File: src/rtl/rv_pkg.sv
// Shared register-file types used by the writeback path: address width, x0
// and the queued result entry.
package rv_pkg;

    localparam int XLEN       = 64;
    localparam int REG_ADDR_W = 5;
    localparam logic [REG_ADDR_W-1:0] REG_X0 = 5'd0;

    typedef struct packed {
        logic [REG_ADDR_W-1:0] rd_addr;
        logic [XLEN-1:0]       rd_data;
    } wb_entry_t;

endpackage

File: src/rtl/wbq_fwd_lookup.sv
// Youngest-match search over the writeback queue for one operand read port.
// Entries are visited oldest to youngest from head, so the last match wins.
module wbq_fwd_lookup
    import rv_pkg::*;
#(
    parameter int DEPTH = 4,
    parameter int PTR_W = 2
) (
    input  wb_entry_t             entries [DEPTH],
    input  logic [DEPTH-1:0]      valid,
    input  logic [PTR_W-1:0]      head,
    input  logic [REG_ADDR_W-1:0] addr,
    output logic                  hit,
    output logic [XLEN-1:0]       data
);

    logic [PTR_W-1:0] idx;

    always_comb begin
        hit  = 1'b0;
        data = '0;
        idx  = '0;
        for (int k = 0; k < DEPTH; k++) begin
            idx = head + PTR_W'(k);
            if (addr != REG_X0 && valid[idx] && entries[idx].rd_addr == addr) begin
                hit  = 1'b1;
                data = entries[idx].rd_data;
            end
        end
    end

endmodule

File: src/rtl/writeback_queue.sv
// Circular buffer of completed results draining into the register file's
// single write port, with per-operand forwarding of still-queued values.
module writeback_queue
    import rv_pkg::*;
#(
    parameter int XLEN  = 64,
    parameter int DEPTH = 4
) (
    input  logic                       clk,
    input  logic                       rst,
    input  logic                       in_valid,
    output logic                       in_ready,
    input  logic [REG_ADDR_W-1:0]      in_rd_addr,
    input  logic [XLEN-1:0]            in_rd_data,
    input  logic                       rf_grant,
    output logic                       rf_reg_write,
    output logic [REG_ADDR_W-1:0]      rf_rd_addr,
    output logic [XLEN-1:0]            rf_rd_data,
    input  logic [REG_ADDR_W-1:0]      fwd_rs1_addr,
    input  logic [REG_ADDR_W-1:0]      fwd_rs2_addr,
    output logic                       fwd_rs1_hit,
    output logic                       fwd_rs2_hit,
    output logic [XLEN-1:0]            fwd_rs1_data,
    output logic [XLEN-1:0]            fwd_rs2_data,
    output logic [$clog2(DEPTH+1)-1:0] count,
    output logic                       empty
);

    localparam int PTR_W = $clog2(DEPTH);
    localparam int CNT_W = $clog2(DEPTH+1);
    localparam int EW    = rv_pkg::XLEN;

    logic [PTR_W-1:0] head_q, tail_q;
    logic [CNT_W-1:0] count_q;
    wb_entry_t        mem [DEPTH];
    logic [DEPTH-1:0] valid_mask;
    logic             push, pop;
    logic [EW-1:0]    rs1_data_w, rs2_data_w;

    // Handshake: a beat transfers on any cycle with in_valid && in_ready; the
    // producer must not wait for in_ready before raising in_valid, and in_ready
    // may rise combinationally with rf_grant when the queue is full.
    assign empty        = (count_q == '0);
    assign rf_reg_write = !empty && rf_grant;
    assign in_ready     = (count_q < CNT_W'(DEPTH)) || rf_reg_write;
    assign push         = in_valid && in_ready && (in_rd_addr != REG_X0);
    assign pop          = rf_reg_write;
    assign count        = count_q;

    assign rf_rd_addr = empty ? REG_X0 : mem[head_q].rd_addr;
    assign rf_rd_data = empty ? '0 : XLEN'(mem[head_q].rd_data);

    always_ff @(posedge clk or negedge rst) begin
        if (!rst) begin
            head_q  <= '0;
            tail_q  <= '0;
            count_q <= '0;
        end else begin
            if (push) tail_q <= tail_q + 1'b1;
            if (pop)  head_q <= head_q + 1'b1;
            case ({push, pop})
                2'b10:   count_q <= count_q + 1'b1;
                2'b01:   count_q <= count_q - 1'b1;
                default: count_q <= count_q;
            endcase
        end
    end

    // Payload needs no reset: occupancy gates every read of it.
    always_ff @(posedge clk) begin
        if (push) begin
            mem[tail_q] <= '{rd_addr: in_rd_addr, rd_data: EW'(in_rd_data)};
        end
    end

    // Slot i is occupied when its distance from head is below the count.
    always_comb begin
        valid_mask = '0;
        for (int i = 0; i < DEPTH; i++) begin
            valid_mask[i] = ({1'b0, PTR_W'(i) - head_q} < count_q);
        end
    end

    wbq_fwd_lookup #(.DEPTH(DEPTH), .PTR_W(PTR_W)) u_fwd_rs1 (
        .entries (mem),
        .valid   (valid_mask),
        .head    (head_q),
        .addr    (fwd_rs1_addr),
        .hit     (fwd_rs1_hit),
        .data    (rs1_data_w)
    );

    wbq_fwd_lookup #(.DEPTH(DEPTH), .PTR_W(PTR_W)) u_fwd_rs2 (
        .entries (mem),
        .valid   (valid_mask),
        .head    (head_q),
        .addr    (fwd_rs2_addr),
        .hit     (fwd_rs2_hit),
        .data    (rs2_data_w)
    );

    assign fwd_rs1_data = XLEN'(rs1_data_w);
    assign fwd_rs2_data = XLEN'(rs2_data_w);

endmodule

File: config.mk
export PLATFORM = ihp-sg13g2
export DESIGN_NAME = writeback_queue
export DESIGN_NICKNAME = d
export VERILOG_FILES = /design/src/rtl/rv_pkg.sv /design/src/rtl/wbq_fwd_lookup.sv /design/src/rtl/writeback_queue.sv
export SDC_FILE = /design/constraint.sdc
export NUM_CORES = 1
export LEC_CHECK = 0
export ABC_AREA = 1
export BUFFER_PORTS_ARGS = -buffer_cell sg13g2_buf_1
export CAP_MARGIN = 20
export CELL_PAD_IN_SITES_DETAIL_PLACEMENT = 0
export CELL_PAD_IN_SITES_GLOBAL_PLACEMENT = 1
export CORE_UTILIZATION = 39
export DETAILED_ROUTE_END_ITERATION = 8
export GPL_TIMING_DRIVEN = 0
export PLACE_DENSITY_LB_ADDON = 0.1
export SLEW_MARGIN = 20
export SYNTH_ARGS = -nofsm -noshare
export SYNTH_HDL_FRONTEND = slang
export SYNTH_SLANG_ARGS = --single-unit
export TNS_END_PERCENT = 10
File: constraint.sdc
create_clock -name clk -period 1.3 [get_ports clk]
set_input_delay 0 -clock clk [delete_from_list [all_inputs] [get_ports clk]]
set_output_delay 0 -clock clk [all_outputs]
set_load 0.1 [all_outputs]
==> results of run 1 <==
power by group through the flow:
| stage | sequential (µW) | combinational (µW) | clock, µW |
|---|---|---|---|
| after floorplan | 18600 | 40000 | 0 |
| after global placement | 18800 | 53700 | 0 |
| after detailed placement | 18900 | 56700 | 0 |
| after CTS | 18800 | 65000 | 8560 |
| after global routing | 19100 | 73800 | 8890 |
| final | 18900 | 70100 | 8590 |
metal layers:
| layer | vias to the layer above | wire length (µm) | GRT usage [%] |
|---|---|---|---|
| Metal1 | 14520 | - | - |
| Metal2 | 14270 | 82190 | 36.19 |
| Metal3 | 1469 | 80800 | 26.32 |
| Metal4 | 71 | 13960 | 1.565 |
| Metal5 | - | 1016 | 0.2715 |
registers in the layout, summed over array words and instances (netlist names):
name	count
mem	276
head_q	2
count	3
tail_q	2
kinds of logic (layout without fill, tap and decap cells):
| kind of cell | Yosys count | count (layout) | synth area share [%] |
|---|---|---|---|
| AO/OA/AOI/OAI | 869 | 869 | 17.45 |
| other | 1 | 276 | 0.01606 |
| AND/OR/NAND/NOR | 2097 | 2097 | 37.42 |
| flip-flops | 283 | 283 | 30.69 |
| multiplexers | 1 | 1 | 0.04016 |
| XOR/XNOR | 34 | 34 | 1.092 |
| buffers and inverters | 626 | 1410 | 13.29 |
through the flow:
stage,std cells,setup slack [ps]
5_1_grt,4970,-1175
4_1_cts,4952,-1061
3_3_place_gp,4467,-844.5
3_5_place_dp,4764,-2046
6_report,4970,-1021
2_1_floorplan,4186,-524.4
cells in the mapped netlist, types with 7 or more instances:
cell      count  area share [%]
nand2b_1     57             1.1
nor2_2        7            0.17
nand3_1     171             3.4
o21ai_1     734              15
xnor2_1      32             1.0
nor3_1      128             2.6
nor2b_1     258             5.2
inv_1       301             3.6
buf_1        66             1.1
buf_4        59             1.9
buf_16        7            0.70
dfrbpq_1    283              31
nand2_1    1112              18
a21oi_1     134             2.7
nor2_1      219             3.5
buf_8        66             3.4
buf_2       124             2.5
nand2_2     135             3.3
critical path, cell delays in order, from the launching register on:
cell	delay [ps]
dfrbpq_2	190
buf_8	90
xnor2_1	130
buf_8	110
buf_1	80
buf_2	150
buf_2	240
buf_1	190
buf_1	260
o21ai_1	230
nand2_1	90
nand2_2	110
buf_8	140
placed cells by master, fill, tap and decap left out, drive strengths merged, types with 134 or more instances in the layout:
master	synthesis	routed
o21ai	734	734
nand3	171	171
buf	322	1037
nor2b	259	259
dfrbpq	283	283
nand2	1247	1247
nor2	226	226
a21oi	134	134
tiehi	1	276
inv	304	304
how the worst max path moves through the flow:
stage | startpoint | end
after detailed placement | head_q[0]$_DFFE_PN0P_ | fwd_rs1_data[17]
after floorplan | head_q[0]$_DFFE_PN0P_ | fwd_rs1_hit
after global routing | head_q[0]$_DFFE_PN0P_ | fwd_rs1_data[37]
final | head_q[1]$_DFFE_PN0P_ | fwd_rs1_data[37]
after global placement | head_q[1]$_DFFE_PN0P_ | fwd_rs1_data[34]
after CTS | head_q[0]$_DFFE_PN0P_ | fwd_rs1_data[54]
layout make-up:
type                            instances  area (µm²)
Inverter                              304        1704
Clock buffer                           50        2268
Sequential cell                       283       13870
Tie cell                              276        2003
Fill cell                            6606       49280
Timing Repair Buffer                  739       12990
Multi-Input combinational cell       3001       26690
Buffer                                317        5516
repair_timing:
| action | in CTS | in global routing |
|---|---|---|
| endpoints found under the setup margin | 479 | 482 |
| setup buffers | 73 | 21 |
| pin swaps | 114 | 117 |
| hold buffers | 68 | 1 |
| resized for setup | 966 | 491 |
| hold endpoints to repair | 269 | 1 |
==> results_dict.tcl, run 1 <==
set metrics [dict create \
    status "finished with violations" \
    failed_checks "negative setup slack" \
    p_leak_uw 3.651 \
    p_int_uw 47830 \
    port_buffers 281 \
    routedWlPerCell_um 35.81 \
    diodes 0 \
    num_vias 30330 \
    r2r_start "count[2]$_DFFE_PN0P_" \
    reg2reg_to "mem[203]$_DFFE_PP_" \
    drt-total-wl_um 178000 \
    synthDistinctLibCells 28 \
    fin_ws_ps -1021 \
    max-slew-margin-rel_pct 79.77 \
    critPathLaunchType "flop" \
    setup_tns_ps -214020 \
    reg2regPathDepth 12 \
    track_usage_pct 15.84 \
    nWellTaps 0 \
    cts_tree "built" \
    final_area_um2 65050 \
    cp_max_fo 8 \
    final_hold_viol_count 0 \
    insertion_delay_ps 290 \
    hold_slack_ps 70.12 \
    power_switching_uw 49740 \
    seqPwrFrac_pct 19.3 \
    final_util_pct 56.89 \
    drtPass1Iterations 5 \
    grt_pass1_vias 29080 \
    avgSynthCellArea_um2 11.55 \
    drv_fanout 0 \
    pwr-share-comb_pct 71.9 \
    drive_above_1_share_pct 25.35 \
    die_h_um 375.4 \
    core-area_um2 114300 \
    synthFlopType "dfrbpq_1" \
    syn_inst 3911 \
    num_rows 89 \
    rsz0062_at_grt "true" \
    period_share_pct 178.5 \
    power_uw 97570 \
    drtIter0Drc 2266 \
    drc 0 \
    grt_max_degree 9 \
    initial_core_util_pct 39.52 \
    cts_root_buffer "buf_16" \
    crit_required_ps 1300 \
    ys_seq_elements 283 \
    crit_arrival_ps 2320 \
    cts_buffers 45 \
    ys_seq_area_share_pct 30.69 \
    fin_worst_skew_ps 16.68 \
    path_class "flop to output pin" \
    routed_via_density 6.103 \
    clock_sinks 283 \
    period_needed_ps 2321 \
    netlist_area_um2 45180 \
    min_to "tail_q[0]$_DFFE_PN0P_" \
    die_area_um2 140900 \
    ios 288 \
    final_nets 5050 \
    p_sw_share_pct 50.97 \
    rrSetupSlack_ps -570 \
    p_clk_share_pct 8.8 \
    cap_viol_max_count 0 \
    fmax_mhz 430.8 \
    dpl.hpwl_um 142900 \
    grt_overflow 0 \
    place_congestion 0.5335 \
    peakVddDrop_uv 33010 \
    min_from "in_valid" \
    antenna_violating_nets_post_route 0 \
    cp-end-kind "output pin" \
    area_growth_pct 43.98 \
    maxSlewViolCount 0 \
    h-tree-depth 3 \
    place_area_um2 52190 \
    worst_pin_slew_ps 507.2 \
    holdPathStages 4 \
    setup-violations-final 478 \
    clk_path_buf_depth 3 \
    path_clk_slew_ps 30 \
    grt_pass1_wl_um 246600 \
    antenna_found_initial 0 \
    pwr_density_cell_nw_per_um2 1500 \
    die_x_um 375.4 \
    min_path_type "input pin to flop" \
    yosysWarnings 1 \
]
Power figures use the tool's default switching activity.
==> run 2, diff against run 1 <==
- CORE_ASPECT_RATIO: not set -> 0.75
- CORE_UTILIZATION: 39 -> 40
- clock period: 1.3 -> 2.69 ns (I/O delays scaled with it)
==> results_dict.tcl, run 2 (synthesis gave the netlist of run 1 again) <==
set metrics [dict create \
    diodes 0 \
    metal3_length_um 82810 \
    reg2reg_to "mem[70]$_DFFE_PP_" \
    cts_buffers 45 \
    dpl.hpwl_um 142400 \
    fmax_mhz 397.6 \
    period_needed_ps 2515 \
    drtPass1Iterations 5 \
    fillers 7034 \
    num_vias 29480 \
    die_area_um2 137900 \
    final_common_cell "nand2_1" \
    setup-violations-final 0 \
    cts_tree "built" \
    grt_overflow 0 \
    antenna_found_initial 0 \
    area_growth_pct 26.51 \
    die_x_um 423.1 \
    track_usage_pct 15.63 \
    h-tree-depth 3 \
    max-slew-margin-rel_pct 79.97 \
    grt_max_degree 9 \
    cap_viol_max_count 0 \
    path_class "flop to output pin" \
    final_cell_mix "nand2_1 (1080), o21ai_1 (734), buf_1 (412)" \
    cts_root_buffer "buf_16" \
    status "completed" \
    reg2regPathDepth 13 \
    drv_fanout 0 \
    min_from "in_valid" \
    clock_sinks 283 \
    antenna_violating_nets_post_route 0 \
    r2r_start "count[2]$_DFFE_PN0P_" \
    cp-end-kind "output pin" \
    path_clk_slew_ps 30 \
    core-area_um2 111300 \
    final_nets 4977 \
    wl_metal2_um 74750 \
    dr_wl_metal4_um 10920 \
    rrSetupSlack_ps 330 \
    routedWlPerCell_um 34.74 \
    drtIter0Drc 2254 \
    port_buffers 281 \
    worst_pin_slew_ps 502.3 \
    holdPathStages 4 \
    final_hold_viol_count 0 \
    min_to "tail_q[0]$_DFFE_PN0P_" \
    place_congestion 0.5153 \
    initial_core_util_pct 40.60 \
    largest-register "mem" \
    nWellTaps 0 \
    insertion_delay_ps 290 \
    fin_worst_skew_ps 9.742 \
    largest_reg_flops 276 \
    grt_pass1_wl_um 238400 \
    rsz0062_at_grt "true" \
    hold_slack_ps 104.7 \
    drive_above_1_share_pct 15.50 \
    ios 288 \
    cp_max_fo 8 \
    drt-total-wl_um 170100 \
    maxSlewViolCount 0 \
    routed_via_density 6.021 \
    min_path_type "input pin to flop" \
    drc 0 \
    crit_arrival_ps 2520 \
    num_rows 76 \
    crit_required_ps 2690 \
    final_util_pct 51.36 \
    die_h_um 326.1 \
    clk_path_buf_depth 3 \
    critPathLaunchType "flop" \
    period_share_pct 93.50 \
    grt_pass1_vias 29140 \
]
==> run 2: changes by cell type in the layout (fill, tap and decap cells not counted), moves of 22 or more <==
cell | previous run | this run
a21oi_1 | 64 | 110
nor2b_2 | 36 | 1
nor2_2 | 59 | 7
a21oi_2 | 70 | 24
buf_1 | 271 | 412
nor2b_1 | 223 | 258
nor2_1 | 167 | 219
buf_8 | 314 | 148
nand2_2 | 297 | 167
buf_4 | 155 | 133
nand2_1 | 950 | 1080
buf_2 | 150 | 214
buf_16 | 147 | 57
==> run 2: area by class of cell <==
cell class,count,area [µm²],share of cell area (%)
buffer,322,4355,7.619
tie,276,2003,3.505
clock buffer,50,2268,3.968
multi-input combinational,3001,25550,44.70
inverter,304,1671,2.924
sequential,283,13870,24.26
timing repair buffer,661,7443,13.02
==> run 2: worst max-delay path by stage <==
stage | from | cells after the start | end
6_report | head_q[0]$_DFFE_PN0P_ | 15 | fwd_rs1_data[12]
5_1_grt | head_q[0]$_DFFE_PN0P_ | 21 | fwd_rs2_data[52]
4_1_cts | head_q[0]$_DFFE_PN0P_ | 21 | fwd_rs2_data[33]
3_5_place_dp | head_q[0]$_DFFE_PN0P_ | 18 | fwd_rs1_data[23]
3_3_place_gp | head_q[1]$_DFFE_PN0P_ | 11 | fwd_rs2_data[54]
2_1_floorplan | count[1]$_DFFE_PN0P_ | 14 | fwd_rs2_data[54]
==> run 2: what timing repair did <==
item / CTS / global route
hold buffers: 69 / 0
setup buffers: 10 / 4
endpoints found under the hold margin: 276 / 0
setup endpoints to repair: 190 / 131
gates resized for setup: 395 / 138
pin swaps: 11 / 6
==> run 2: worst max-delay path: stages, from the launching register on <==
cell and delay, ps:
dfrbpq_2 200, buf_16 90, xor2_1 110, buf_4 130, buf_8 90, buf_8 80, buf_2 200, buf_1 220
buf_1 340, a21oi_1 190, nor3_1 140, nor2b_1 60, nand2_1 50, nand2_1 50, nand2_1 50, buf_2 220
==> run 2: through the flow <==
| stage | std cells | setup slack (ps) | TNS [ps] | cell area [µm²] |
|---|---|---|---|---|
| 4_1_cts | 4893 | 6.825 | 0 | 56370 |
| 6_report | 4897 | 174.8 | 0 | 57150 |
| 3_3_place_gp | 4467 | 442.5 | 0 | 49210 |
| 3_5_place_dp | 4764 | -855.7 | -64800 | 51370 |
| 2_1_floorplan | 4186 | 156.7 | 0 | 47170 |
| 5_1_grt | 4897 | -15.97 | -36.31 | 57150 |
==> run 2: routing by layer <==
| layer | vias up | share of wire [%] | GRT usage, % |
|---|---|---|---|
| Metal4 | 106 | 6.4 | 0.8434 |
| Metal1 | 14350 | - | - |
| Metal3 | 1254 | 49 | 28.14 |
| Metal2 | 13770 | 44 | 33.54 |
| Metal5 | - | 0.97 | 0.3511 |
Power of run 2 is not shown: default switching activity piles up to over one toggle a cycle in this logic, so the estimate is an artifact.
==> run 3, diff against run 2 <==
- CORE_MARGIN: not set -> 35
==> results_dict.tcl, run 3 (synthesis gave the netlist of run 1 again) <==
set metrics [dict create \
    h-tree-depth 3 \
    fin_worst_skew_ps 13.15 \
    cp_max_fo 8 \
    track_usage_pct 13.44 \
    area_growth_pct 25.72 \
    worst_pin_slew_ps 539.7 \
    grt_pass1_wl_um 244700 \
    crit_arrival_ps 2550 \
    min_path_type "input pin to flop" \
    wl_metal2_um 75340 \
    critPathTopFamily "buffers and inverters" \
    initial_core_util_pct 40.55 \
    dpl.hpwl_um 149500 \
    final_common_cell "nand2_1" \
    drtPass1Iterations 5 \
    critPathLaunchType "flop" \
    grt_pass1_vias 29210 \
    dp.cells 4764 \
    rsz0062_at_grt "true" \
    routed_via_density 6.022 \
    largest-register "mem" \
    routedWlPerCell_um 36.29 \
    port_buffers 281 \
    path_class "flop to output pin" \
    setup-violations-final 0 \
    critPathMaxStageDelay_ps 200 \
    die_x_um 458.1 \
    cts_root_buffer "buf_16" \
    crit_required_ps 2690 \
    max-slew-margin-rel_pct 78.48 \
    final_util_pct 50.98 \
    cp_num_buf_inv 12 \
    final_nets 4974 \
    cts_buffers 45 \
    critPathMostFrequentCell "buf_4" \
    die_h_um 361.1 \
    status "completed" \
    num_vias 29470 \
    nWellTaps 0 \
    metal3_length_um 89530 \
    final_hold_viol_count 0 \
    num_rows 76 \
    diodes 0 \
    clk_path_buf_depth 3 \
    antenna_violating_nets_post_route 0 \
    grt_max_degree 9 \
    die_area_um2 165400 \
    drc 0 \
    grt_overflow 0 \
    final_cell_mix "nand2_1 (1082), o21ai_1 (734), buf_1 (411)" \
    drive_above_1_share_pct 15.39 \
    cts_tree "built" \
    insertion_delay_ps 290 \
    drv_fanout 0 \
    ios 288 \
    core-area_um2 111400 \
    final_cells 4894 \
    dr_wl_metal4_um 11170 \
    period_needed_ps 2546 \
    cp-end-kind "output pin" \
    critical_path.slowest_cell "dfrbpq_2" \
    clock_sinks 283 \
    drtIter0Drc 2091 \
    drt-total-wl_um 177600 \
    antenna_found_initial 0 \
    fmax_mhz 392.7 \
    path_cells "buf_16 > buf_16 > buf_4 > buf_8 > buf_4 > buf_4 > buf_8 > buf_4 > buf_4 > buf_4 > buf_8 > o21ai_1 > nand2_1 > o21ai_1 > nor2b_1 > nor2_1 > nand2_2 > nand2_1 > buf_8" \
    path_clk_slew_ps 30 \
    place_congestion 0.5299 \
    largest_reg_flops 276 \
    maxSlewViolCount 0 \
    period_share_pct 94.66 \
    cap_viol_max_count 0 \
]
[run 3: cell types whose count changed in the layout (fill, tap and decap cells not counted)]
cell | previous run | this run
buf_2 | 214 | 227
nor2_2 | 7 | 8
nor2_1 | 219 | 218
nand2_2 | 167 | 165
buf_1 | 412 | 411
buf_4 | 133 | 143
a21oi_2 | 24 | 21
a21oi_1 | 110 | 113
buf_8 | 148 | 123
nand2_1 | 1080 | 1082
[run 3: worst paths after layout]
kind                                  startpoint  depth (start not counted)                     to  slack, ps
setup / recovery           head_q[0]$_DFFE_PN0P_                         19       fwd_rs2_data[21]        140
hold / removal                          in_valid                          4  tail_q[0]$_DFFE_PN0P_        110
setup reg to reg            count[2]$_DFFE_PN0P_                         13      mem[67]$_DFFE_PP_        300
hold reg to reg               mem[250]$_DFFE_PP_                          2     mem[250]$_DFFE_PP_        290
max in group asynchronous                    rst                          1  head_q[1]$_DFFE_PN0P_       2480
min in group asynchronous                    rst                          1   count[2]$_DFFE_PN0P_        180
[run 3: repair_timing]
action                                 CTS  global route
gates resized for setup                398            95
setup buffers                            3             8
setup endpoints to repair              191           182
endpoints found under the hold margin  276             0
pin swaps                                5            14
hold buffers                            69             0
[run 3: routing by layer]
metal	track usage, %	vias up	share of wire, %
Metal5	0.2914	-	0.88
Metal4	1.082	89	6.3
Metal3	25.07	1288	50
Metal2	27.48	13740	42
Metal1	-	14350	-
[run 3: worst min-delay path, cell delays in order]
cell and delay, ps:
buf_1 50, and2_1 80, nand2_1 150, xnor2_1 90
[run 3: layout make-up]
class / count / area, µm²
flip-flops and latches: 283 / 13870
fillers: 7017 / 54620
repair buffers: 658 / 7118
tie cells: 276 / 2003
plain buffers: 322 / 4345
multi-input cells: 3001 / 25530
inverters: 304 / 1671
clock buffers: 50 / 2268
[run 3: stage by stage]
stage	worst slack, ps	instance area [µm²]	hold WS [ps]	setup TNS [ps]
finish	143.7	56800	111.6	0
floorplan	156.7	47170	97.01	0
detailed placement	-906.1	51370	244.1	-73300
global route	-18.99	56800	68.53	-35.40
CTS	-2.654	56300	45.60	-2.654
global placement	419.2	49210	243.3	0
Power of run 3 is left out for the same reason.
